===== src/rtl/axi_lite_write_arbiter.sv =====
// axi_lite_write_arbiter: round-robin sharing of one AXI4-Lite write port (AW/W/B) among NUM_M masters
module axi_lite_write_arbiter #(
  parameter int NUM_M  = 2,
  parameter int ADDR_W = 32,
  parameter int DATA_W = 32,
  parameter int GNT_W  = 1
) (
  input  logic                      ACLK,
  input  logic                      ARESETn,
  input  logic [NUM_M-1:0]          M_AWVALID,
  input  logic [NUM_M*ADDR_W-1:0]   M_AWADDR,
  input  logic [NUM_M*3-1:0]        M_AWPROT,
  output logic [NUM_M-1:0]          M_AWREADY,
  input  logic [NUM_M-1:0]          M_WVALID,
  input  logic [NUM_M*DATA_W-1:0]   M_WDATA,
  input  logic [NUM_M*DATA_W/8-1:0] M_WSTRB,
  output logic [NUM_M-1:0]          M_WREADY,
  output logic [NUM_M-1:0]          M_BVALID,
  output logic [1:0]                M_BRESP,
  input  logic [NUM_M-1:0]          M_BREADY,
  output logic                      S_AWVALID,
  output logic [ADDR_W-1:0]         S_AWADDR,
  output logic [2:0]                S_AWPROT,
  input  logic                      S_AWREADY,
  output logic                      S_WVALID,
  output logic [DATA_W-1:0]         S_WDATA,
  output logic [DATA_W/8-1:0]       S_WSTRB,
  input  logic                      S_WREADY,
  input  logic                      S_BVALID,
  input  logic [1:0]                S_BRESP,
  output logic                      S_BREADY,
  output logic [GNT_W-1:0]          GRANT,
  output logic                      BUSY
);
  typedef enum logic [1:0] {IDLE, ADDR, RESP} state_t;
  state_t state_q, state_d;
  logic [GNT_W-1:0] grant_q, grant_d, last_q, last_d, idx, pick;
  logic aw_done_q, aw_done_d, w_done_q, w_done_d, found, in_addr, in_resp;
  logic [GNT_W:0] sum;
  logic [NUM_M-1:0] sel;
  always_comb begin
    state_d = state_q;
    grant_d = grant_q;
    last_d = last_q;
    aw_done_d = aw_done_q;
    w_done_d = w_done_q;
    found = 1'b0;
    sum = '0;
    idx = '0;
    pick = grant_q;
    in_addr = state_q == ADDR;
    in_resp = state_q == RESP;
    sel = NUM_M'(1) << grant_q;
    S_AWVALID = in_addr & M_AWVALID[grant_q] & ~aw_done_q;
    S_WVALID = in_addr & M_WVALID[grant_q] & ~w_done_q;
    S_AWADDR = in_addr ? ADDR_W'(M_AWADDR >> (ADDR_W * grant_q)) : '0;
    S_AWPROT = in_addr ? 3'(M_AWPROT >> (3 * grant_q)) : '0;
    S_WDATA = in_addr ? DATA_W'(M_WDATA >> (DATA_W * grant_q)) : '0;
    S_WSTRB = in_addr ? (DATA_W/8)'(M_WSTRB >> (DATA_W / 8 * grant_q)) : '0;
    M_AWREADY = (in_addr & S_AWREADY & ~aw_done_q) ? sel : '0;
    M_WREADY = (in_addr & S_WREADY & ~w_done_q) ? sel : '0;
    M_BVALID = (in_resp & S_BVALID) ? sel : '0;
    M_BRESP = in_resp ? S_BRESP : '0;
    S_BREADY = in_resp & M_BREADY[grant_q];
    GRANT = grant_q;
    BUSY = state_q != IDLE;
    // first requester after the previous owner, wrapping modulo NUM_M
    for (int k = 1; k <= NUM_M; k++) begin
      sum = {1'b0, last_q} + (GNT_W+1)'(k);
      idx = sum >= (GNT_W+1)'(NUM_M) ? GNT_W'(sum - (GNT_W+1)'(NUM_M)) : GNT_W'(sum);
      if (!found && M_AWVALID[idx]) begin
        found = 1'b1;
        pick = idx;
      end
    end
    if (state_q == IDLE) begin
      if (found) begin
        state_d = ADDR;
        grant_d = pick;
      end
    end else if (in_addr) begin
      aw_done_d = aw_done_q | (S_AWVALID & S_AWREADY);
      w_done_d = w_done_q | (S_WVALID & S_WREADY);
      state_d = (aw_done_d & w_done_d) ? RESP : ADDR;
    end else if (S_BVALID & S_BREADY) begin
      aw_done_d = 1'b0;
      w_done_d = 1'b0;
      last_d = grant_q;
      state_d = IDLE;
    end
  end
  always_ff @(posedge ACLK) begin
    if (!ARESETn) begin
      state_q <= IDLE;
      grant_q <= '0;
      last_q <= GNT_W'(NUM_M - 1);
      aw_done_q <= 1'b0;
      w_done_q <= 1'b0;
    end else begin
      state_q <= state_d;
      grant_q <= grant_d;
      last_q <= last_d;
      aw_done_q <= aw_done_d;
      w_done_q <= w_done_d;
    end
  end
endmodule


===== config.mk =====
export PLATFORM = asap7
export DESIGN_NAME = axi_lite_write_arbiter
export DESIGN_NICKNAME = d
export VERILOG_FILES = /design/src/rtl/axi_lite_write_arbiter.sv
export SDC_FILE = /design/constraint.sdc
export NUM_CORES = 1
export LEC_CHECK = 0
export ABC_CLOCK_PERIOD_IN_PS = 520
export BUFFER_PORTS_ARGS = -buffer_cell BUFx2_ASAP7_75t_R
export CORE_MARGIN = 1
export CORE_UTILIZATION = 41
export CORNER = TC
export CTS_BUF_LIST = BUFx8_ASAP7_75t_R
export CTS_CLUSTER_DIAMETER = 30
export DETAILED_ROUTE_END_ITERATION = 12
export PLACE_DENSITY = 0.9
export SETUP_SLACK_MARGIN = 2.0
export SLEW_MARGIN = 10
export SYNTH_ARGS = -nofsm -noshare
export SYNTH_HDL_FRONTEND = slang
export SYNTH_SLANG_ARGS = --single-unit

===== constraint.sdc =====
# times in ps, capacitances in fF
create_clock -name ACLK -period 520 [get_ports ACLK]
set_clock_uncertainty 10 [all_clocks]
set_input_delay 104 -clock ACLK [delete_from_list [all_inputs] [get_ports ACLK]]
set_output_delay 104 -clock ACLK [all_outputs]
set_load 10 [all_outputs]

==> impl_metrics.json, run 1 <==
{
  "num_vias": 3495,
  "grt.total_usage": 0.1168,
  "fin_crit_ps": 460.1,
  "synth_area_um2": 27.43,
  "whs_ps": 59.94,
  "wl_m3_um": 446,
  "postCtsSetupBuffers": 0,
  "synth_cells": 299,
  "cp_max_fo": 76,
  "final_net_count": 674,
  "post-route-util": 0.7120,
  "cts_num_sinks": 6,
  "grt_overflow_total": 0,
  "hold_class": "reg2reg",
  "wl_per_cell_um": 1.811,
  "fin_area_um2": 45.15,
  "place_area_um2": 44.59,
  "rows": 29,
  "cts-buffers-inserted": 3,
  "fp.dieW_um": 10.18,
  "status": "finished clean",
  "fill_cells": 385,
  "grt_first_pass_wirelength_um": 1552,
  "drc": 0,
  "synthDistinctLibCells": 19,
  "power_leakage_nw": 42.80,
  "final_common_cell": "BUFx2",
  "worstMarginPinSlew_ps": 247.6,
  "drtAntennaViolNets": 0,
  "ff_latch_area_um2": 1.764,
  "syn_avg_cell_area_um2": 0.09172,
  "critPathKind": "reg2out",
  "final_cells": 576,
  "syn-num-nets": 454,
  "clkLatencyLatePin_ps": 41,
  "cts_buffer_depth": 2,
  "worstPathArrival_ps": 346,
  "diodes": 0,
  "synth_warnings": 1,
  "cts-root-buf": "BUFx8",
  "cts_tree": "built",
  "first_pass_iters": 3,
  "cts_resized": 0,
  "final_cell_mix": "238 x BUFx2, 150 x AND2x2, 75 x AO21x1",
  "crit_end": "S_WSTRB[2]",
  "coreArea_um2": 63.42,
  "netlist.area_leader.share": 0.4785,
  "cp-end-kind": "primary output",
  "setup_tns_ps": 0,
  "r2r_start": "GRANT",
  "rrSetupSlack_ps": 225,
  "clkTransAtPathRegs_ps": 10,
  "wl_um": 1043,
  "r2r-end": "state_q[0]",
  "yosys_register_bits": 6,
  "multi_input_area_um2": 23.15,
  "cts-hold-fix-buffers": 0,
  "synth_area_leaders": "AND2x2 48%, AO21x1 24%, DFFHQNx1 6.4%",
  "place.gp.congestion": 0.5878,
  "cp-startpoint": "state_q[0]",
  "seq_area_frac_synth": 0.06380,
  "grt_pass1_vias": 3505,
  "synth_top_area_cell": "AND2x2",
  "pre_cts_ws_ps": 114.7,
  "layout-drive-gt1-share": 0.7896,
  "cellPowerDensity_nw_per_um2": 4091,
  "fin_crit_sh": 0.8847,
  "dp_hpwl_um": 870.9,
  "start_util": 0.4324,
  "drtIter0Drc": 54,
  "required_ps": 406,
  "dieArea_um2": 103.6,
  "m4_length_um": 135,
  "dieHeight_um": 10.18,
  "worstSetupStartpointType": "flop",
  "p_total_mw": 0.1847,
  "h-tree-depth": 1,
  "rsz0062_at_grt": "no",
  "fin_ws_ps": 59.95,
  "ioPinCount": 239,
  "vias_per_cell": 6.068,
  "timing.slew.headroom": 0.2264,
  "setup_viol": 0,
  "hold_viol": 0,
  "placedCellCount": 572,
  "synthToLayoutAreaGrowth_pct": 64.65,
  "max_freq_mhz": 2174,
  "io_buffers": 238,
  "ir_drop_v": 0.001169,
  "drv_cap": 0,
  "drv_slew": 0,
  "ff2ff_path_depth": 5,
  "wl_m2_um": 324,
  "grt_max_degree": 79
}
-- worst max-delay path, stage by stage, from the launching register on --
cell and delay, ps:
DFFHQNx1 71, INVx3 21, AND2x2 100, AND2x2 42, BUFx2 38
-- where the power goes --
part	internal (mW)	switching (mW)
registers	0.0146	0.000930
clock network	0.0198	0.00642
logic	0.0613	0.0816
total	0.0957	0.0890
-- cell usage after synthesis --
| cell | instances |
|---|---|
| AND2x2 | 150 |
| BUFx2 | 14 |
| AO21x1 | 75 |
| INVx1 | 7 |
| INVx3 | 2 |
| AND4x1 | 3 |
| BUFx6f | 1 |
| BUFx3 | 9 |
| AOI21x1 | 3 |
| DFFHQNx1 | 6 |
| AO32x1 | 1 |
| OA21x2 | 11 |
| NOR2x1 | 3 |
| AND3x1 | 9 |
| OA31x2 | 1 |
| NAND2x1 | 1 |
| OAI21x1 | 1 |
| OR3x2 | 1 |
| BUFx4f | 1 |
-- kinds of logic (layout without fill, tap and decap cells) --
family,count (synthesis),count (layout),share of synthesized area
buffers and inverters,34,253,0.09197
flip-flops,6,6,0.06380
AO/OA/AOI/OAI,92,92,0.3094
AND/OR/NAND/NOR,167,167,0.5348
-- flip-flops by register name, summed over array words and instances (netlist names) --
name / count
w_done_q: 1
GRANT: 1
state_q: 2
aw_done_q: 1
last_q: 1
-- layer usage --
metal / share of wire / GRT usage / vias up
M3: 0.43 / 0.2266 / 288
M5: 0.13 / 0.07263 / 0
M4: 0.13 / 0.05117 / 141
M2: 0.31 / 0.2234 / 1655
M1: - / - / 1411
M6: 0 / 0 / 0
M7: 0 / 0 / -
-- cell type report --
| type | instances | share of cell area |
|---|---|---|
| Clock inverter | 1 | 0.0009687 |
| Sequential cell | 6 | 0.03907 |
| Tap cell | 58 | 0.03746 |
| Multi-Input combinational cell | 259 | 0.5128 |
| Timing Repair Buffer | 240 | 0.3881 |
| Inverter | 9 | 0.01001 |
| Clock buffer | 3 | 0.01162 |
-- worst min path at each step --
| stage | to | cells after the start | startpoint | slack, ps |
|---|---|---|---|---|
| detailed placement | last_q | 2 | last_q | 59 |
| global placement | last_q | 2 | last_q | 58 |
| floorplan | last_q | 2 | last_q | 55 |
| finish | last_q | 2 | last_q | 60 |
| global route | last_q | 2 | last_q | 61 |
| CTS | last_q | 2 | last_q | 60 |
Power figures use the tool's default switching activity.
==> run 2: changes to the inputs <==
- BUFFER_PORTS_ARGS: -buffer_cell BUFx2_ASAP7_75t_R -> -buffer_cell BUFx3_ASAP7_75t_R
==> run 2 against run 1 <==
First-iteration DRC count rose to 2.5 times the previous value; critical path depth up 1; fmax is 5.0% higher; power up 6.8%; cell count up 0.17%; highest routed layer unchanged.
==> impl_metrics.json, run 2 (synthesized netlist as in run 1, its figures left out) <==
{
  "cts-buffers-inserted": 3,
  "grt_max_degree": 79,
  "combPwrFrac": 0.789,
  "worstHoldPathCells": 2,
  "first_pass_iters": 3,
  "num_vias": 3467,
  "r2r_start": "GRANT",
  "fin_crit_ps": 438.0,
  "hold_viol": 0,
  "timing.slew.headroom": 0.4205,
  "coreArea_um2": 63.42,
  "wl_per_cell_um": 1.844,
  "whs_ps": 59.31,
  "max_freq_mhz": 2283,
  "clockPowerShare": 0.132,
  "cp-end-kind": "primary output",
  "cts_buffer_depth": 2,
  "wl_um": 1064,
  "ir_drop_v": 0.001235,
  "dieArea_um2": 103.6,
  "drtIter0Drc": 135,
  "final_net_count": 675,
  "rows": 29,
  "layout-drive-gt1-share": 0.7900,
  "m4_length_um": 155,
  "fin_crit_sh": 0.8423,
  "p_total_mw": 0.1973,
  "pwr-share-seq": 0.079,
  "vias_per_cell": 6.009,
  "worstMarginPinSlew_ps": 185.4,
  "largest_reg_flops": 2,
  "cts_resized": 0,
  "required_ps": 406,
  "grt_pass1_vias": 3426,
  "cp_max_fo": 78,
  "max_flop_register": "state_q",
  "intPower_mw": 0.1079,
  "grt_overflow_total": 0,
  "place.gp.congestion": 0.6021,
  "worstSetupStartpointType": "flop",
  "holdPathEnd": "last_q",
  "hold_class": "reg2reg",
  "setup_tns_ps": 0,
  "final_common_cell": "BUFx3",
  "ff2ff_path_depth": 5,
  "setup_viol": 0,
  "dp_hpwl_um": 902.2,
  "diodes": 0,
  "r2r-end": "state_q[1]",
  "cellPowerDensity_nw_per_um2": 4040,
  "final_cell_mix": "239 x BUFx3, 150 x AND2x2, 75 x AO21x1",
  "cts_num_sinks": 6,
  "cts-hold-fix-buffers": 0,
  "status": "finished clean",
  "wl_m2_um": 334,
  "drv_cap": 0,
  "clkLatencyLatePin_ps": 41,
  "critPathKind": "reg2out",
  "dieHeight_um": 10.18,
  "wl_m3_um": 434,
  "fp.dieW_um": 10.18,
  "drc": 0,
  "start_util": 0.4324,
  "swShare": 0.4529,
  "pre_cts_ws_ps": 137.1,
  "grt.total_usage": 0.1195,
  "cts-root-buf": "BUFx8",
  "h-tree-depth": 1,
  "power_leakage_nw": 52.41,
  "drv_slew": 0,
  "grt_first_pass_wirelength_um": 1587,
  "min_from": "last_q",
  "cts_tree": "built",
  "worstPathArrival_ps": 324,
  "rrSetupSlack_ps": 227,
  "ioPinCount": 239,
  "fin_ws_ps": 82.02,
  "postCtsSetupBuffers": 0,
  "synthToLayoutAreaGrowth_pct": 78.04,
  "rsz0062_at_grt": "no",
  "io_buffers": 238,
  "drtAntennaViolNets": 0,
  "power_switching_mw": 0.08934,
  "clkTransAtPathRegs_ps": 10
}
[run 2: changes by cell type in the layout (fill, tap and decap cells not counted), sizes merged]
cell,previous run,this run
BUF,243,244
[run 2: metrics by stage]
step	utilization	cell area (um2)	cells
5_1_grt	0.7699	48.83	577
3_5_place_dp	0.7609	48.26	573
2_1_floorplan	-	27.43	299
3_3_place_gp	0.7609	48.26	573
6_report	0.7699	48.83	577
4_1_cts	0.7699	48.83	577
[run 2: layout make-up]
type	instances	area (um2)
fill	360	14.59
sequential	6	1.764
timing repair buffer	241	21.20
inverter	9	0.4520
clock inverter	1	0.04374
clock buffer	3	0.5249
tap	58	1.691
multi-input combinational	259	23.15
[run 2: worst max-delay path by stage]
stage | cells after the start | end | from
2_1_floorplan | 4 | M_WREADY[1] | GRANT
6_report | 5 | S_WDATA[10] | GRANT
4_1_cts | 5 | S_WVALID | GRANT
5_1_grt | 5 | S_WSTRB[2] | state_q[0]
3_5_place_dp | 5 | S_WVALID | GRANT
3_3_place_gp | 5 | S_WVALID | GRANT
[run 2: routing by layer]
layer,up-vias,share of wire,GRT usage
M1,1413,-,-
M6,0,0,0
M5,0,0.13,0.07179
M2,1604,0.31,0.2303
M7,-,0,0
M4,146,0.15,0.06930
M3,304,0.41,0.2192
[run 2: power groups by stage]
stage | sequential [mW] | combinational (mW) | clock [mW]
CTS | 0.0156 | 0.156 | 0.0261
floorplan | 0.0158 | 0.107 | 0
finish | 0.0156 | 0.156 | 0.0260
detailed placement | 0.0159 | 0.156 | 0
global placement | 0.0158 | 0.155 | 0
global route | 0.0156 | 0.160 | 0.0269
[run 2: worst max-delay path, cell delays in order, from the launching register on]
cell      delay (ps)
DFFHQNx2          63
BUFx3             61
AND2x2            53
AO21x1            24
AND2x2            20
BUFx3             29
==> run 3: changes to the inputs <==
- ABC_CLOCK_PERIOD_IN_PS: 520 -> 370
- CORE_UTILIZATION: 41 -> 34
- PLACE_DENSITY: 0.9 -> 0.8
- clock period: 520 -> 370 ps (I/O delays scaled with it)
==> run 3 against run 2 <==
Sequential power up 42%; core utilization fell by 13 points; critical path type unchanged; combinational power grew 40%; die area grew 16%; worst setup slack lost 70 ps; sequential cell count unchanged; critical endpoint is now S_AWADDR[27]; cell count grew 1.7%; clock-buffer cell count unchanged; wire length down 1.2%; cell area grew 1.2%.
==> impl_metrics.json, run 3 (synthesized netlist as in run 1, its figures left out) <==
{
  "final_net_count": 679,
  "grt_max_degree": 53,
  "cp-startpoint": "state_q[0]",
  "dieArea_um2": 120.6,
  "fin_ws_ps": 12.07,
  "rows": 32,
  "hold_class": "in2reg",
  "max_freq_mhz": 2794,
  "rsz0062_at_grt": "no",
  "slowest_delay_ps": 74,
  "coreArea_um2": 76.98,
  "largest_reg_flops": 2,
  "fp.dieW_um": 10.98,
  "setup_viol": 0,
  "rrSetupSlack_ps": 120,
  "synthToLayoutAreaGrowth_pct": 80.12,
  "cts_buffer_depth": 2,
  "final_cells": 587,
  "hold_viol": 0,
  "fill_cells": 450,
  "max_flop_register": "state_q",
  "r2r_start": "GRANT",
  "worstMarginPinSlew_ps": 81.50,
  "final_cell_mix": "242 x BUFx3, 150 x AND2x2, 75 x AO21x1",
  "drv_cap": 0,
  "grt.total_usage": 0.1026,
  "clkLatencyLatePin_ps": 41,
  "wl_per_cell_um": 1.790,
  "fin_crit_sh": 0.9674,
  "r2r-end": "state_q[1]",
  "crit_path_top_delay_cell": "DFFHQNx2",
  "critPathKind": "reg2out",
  "power_leakage_nw": 53.12,
  "num_vias": 3432,
  "path_cells": "INVx3 -> AND2x2 -> BUFx3 -> AND2x2 -> BUFx3",
  "setup_tns_ps": 0,
  "clkTransAtPathRegs_ps": 10,
  "cp_max_fo": 36,
  "wl_um": 1051,
  "cellPowerDensity_nw_per_um2": 5625,
  "final_common_cell": "BUFx3",
  "ir_drop_v": 0.001630,
  "postCtsSetupBuffers": 0,
  "grt_pass1_vias": 3410,
  "vias_per_cell": 5.847,
  "fin_area_um2": 49.40,
  "first_pass_iters": 2,
  "dp_hpwl_um": 899.3,
  "place_area_um2": 48.78,
  "crit_end": "S_AWADDR[27]",
  "worstSetupStartpointType": "flop",
  "grt_first_pass_wirelength_um": 1626,
  "fin_crit_ps": 357.9,
  "pre_cts_ws_ps": 50.19,
  "cts_resized": 0,
  "dieHeight_um": 10.98,
  "placedCellCount": 583,
  "status": "finished clean",
  "worstPathArrival_ps": 274,
  "min_from": "ARESETn",
  "cts-hold-fix-buffers": 0,
  "diodes": 0,
  "cts-buffers-inserted": 3,
  "cts_tree": "built",
  "drtAntennaViolNets": 0,
  "p_total_mw": 0.2779,
  "timing.slew.headroom": 0.7453,
  "io_buffers": 238,
  "grt_overflow_total": 0,
  "cts-root-buf": "BUFx8",
  "h-tree-depth": 1,
  "drc": 0,
  "place.gp.congestion": 0.5729,
  "cts_num_sinks": 6,
  "required_ps": 286,
  "ff2ff_path_depth": 5,
  "start_util": 0.3563,
  "ioPinCount": 239,
  "layout-drive-gt1-share": 0.7935,
  "drtIter0Drc": 88,
  "drv_slew": 0,
  "cp-end-kind": "primary output"
}
run 3: how the worst min path moves through the flow:
stage	depth (start not counted)	to	slack, ps
after global placement	2	last_q	58
after floorplan	2	last_q	55
final	2	last_q	39
after CTS	2	last_q	39
after detailed placement	2	last_q	58
after global routing	2	last_q	40
run 3: where the power goes:
part | internal [mW] | total, mW | switching (mW)
combinational | 0.104 | 0.219 | 0.115
sequential | 0.0207 | 0.0221 | 0.00141
clock | 0.0278 | 0.0367 | 0.00894
total | 0.152 | 0.278 | 0.125
run 3: metal layers:
metal	GRT usage	wire (um)	vias up
M1	-	-	1421
M2	0.1915	334	1551
M3	0.1834	425	311
M4	0.05715	144	145
M5	0.07750	147	2
M6	0	0	2
M7	0	0	-
run 3: through the flow:
step | hold WS [ps] | util
floorplan | 55.28 | -
global placement | 57.73 | 0.6337
detailed placement | 58.16 | 0.6337
CTS | 38.58 | 0.6411
global route | 40.04 | 0.6417
finish | 39.36 | 0.6417
run 3: final cells by class:
type	instances	area, um2	area share
flip-flops and latches	6	1.779	0.03601
inverters	9	0.4520	0.009150
well taps	64	1.866	0.03778
multi-input cells	259	23.15	0.4687
repair buffers	245	21.58	0.4368
clock buffers	3	0.5249	0.01063
clock inverters	1	0.04374	0.0008855
run 3: worst max-delay path, delay by kind of cell (launching register included):
kind          cells  cell delay [ps]
simple gates      2               56
flops             1               74
buf+inv           3               92
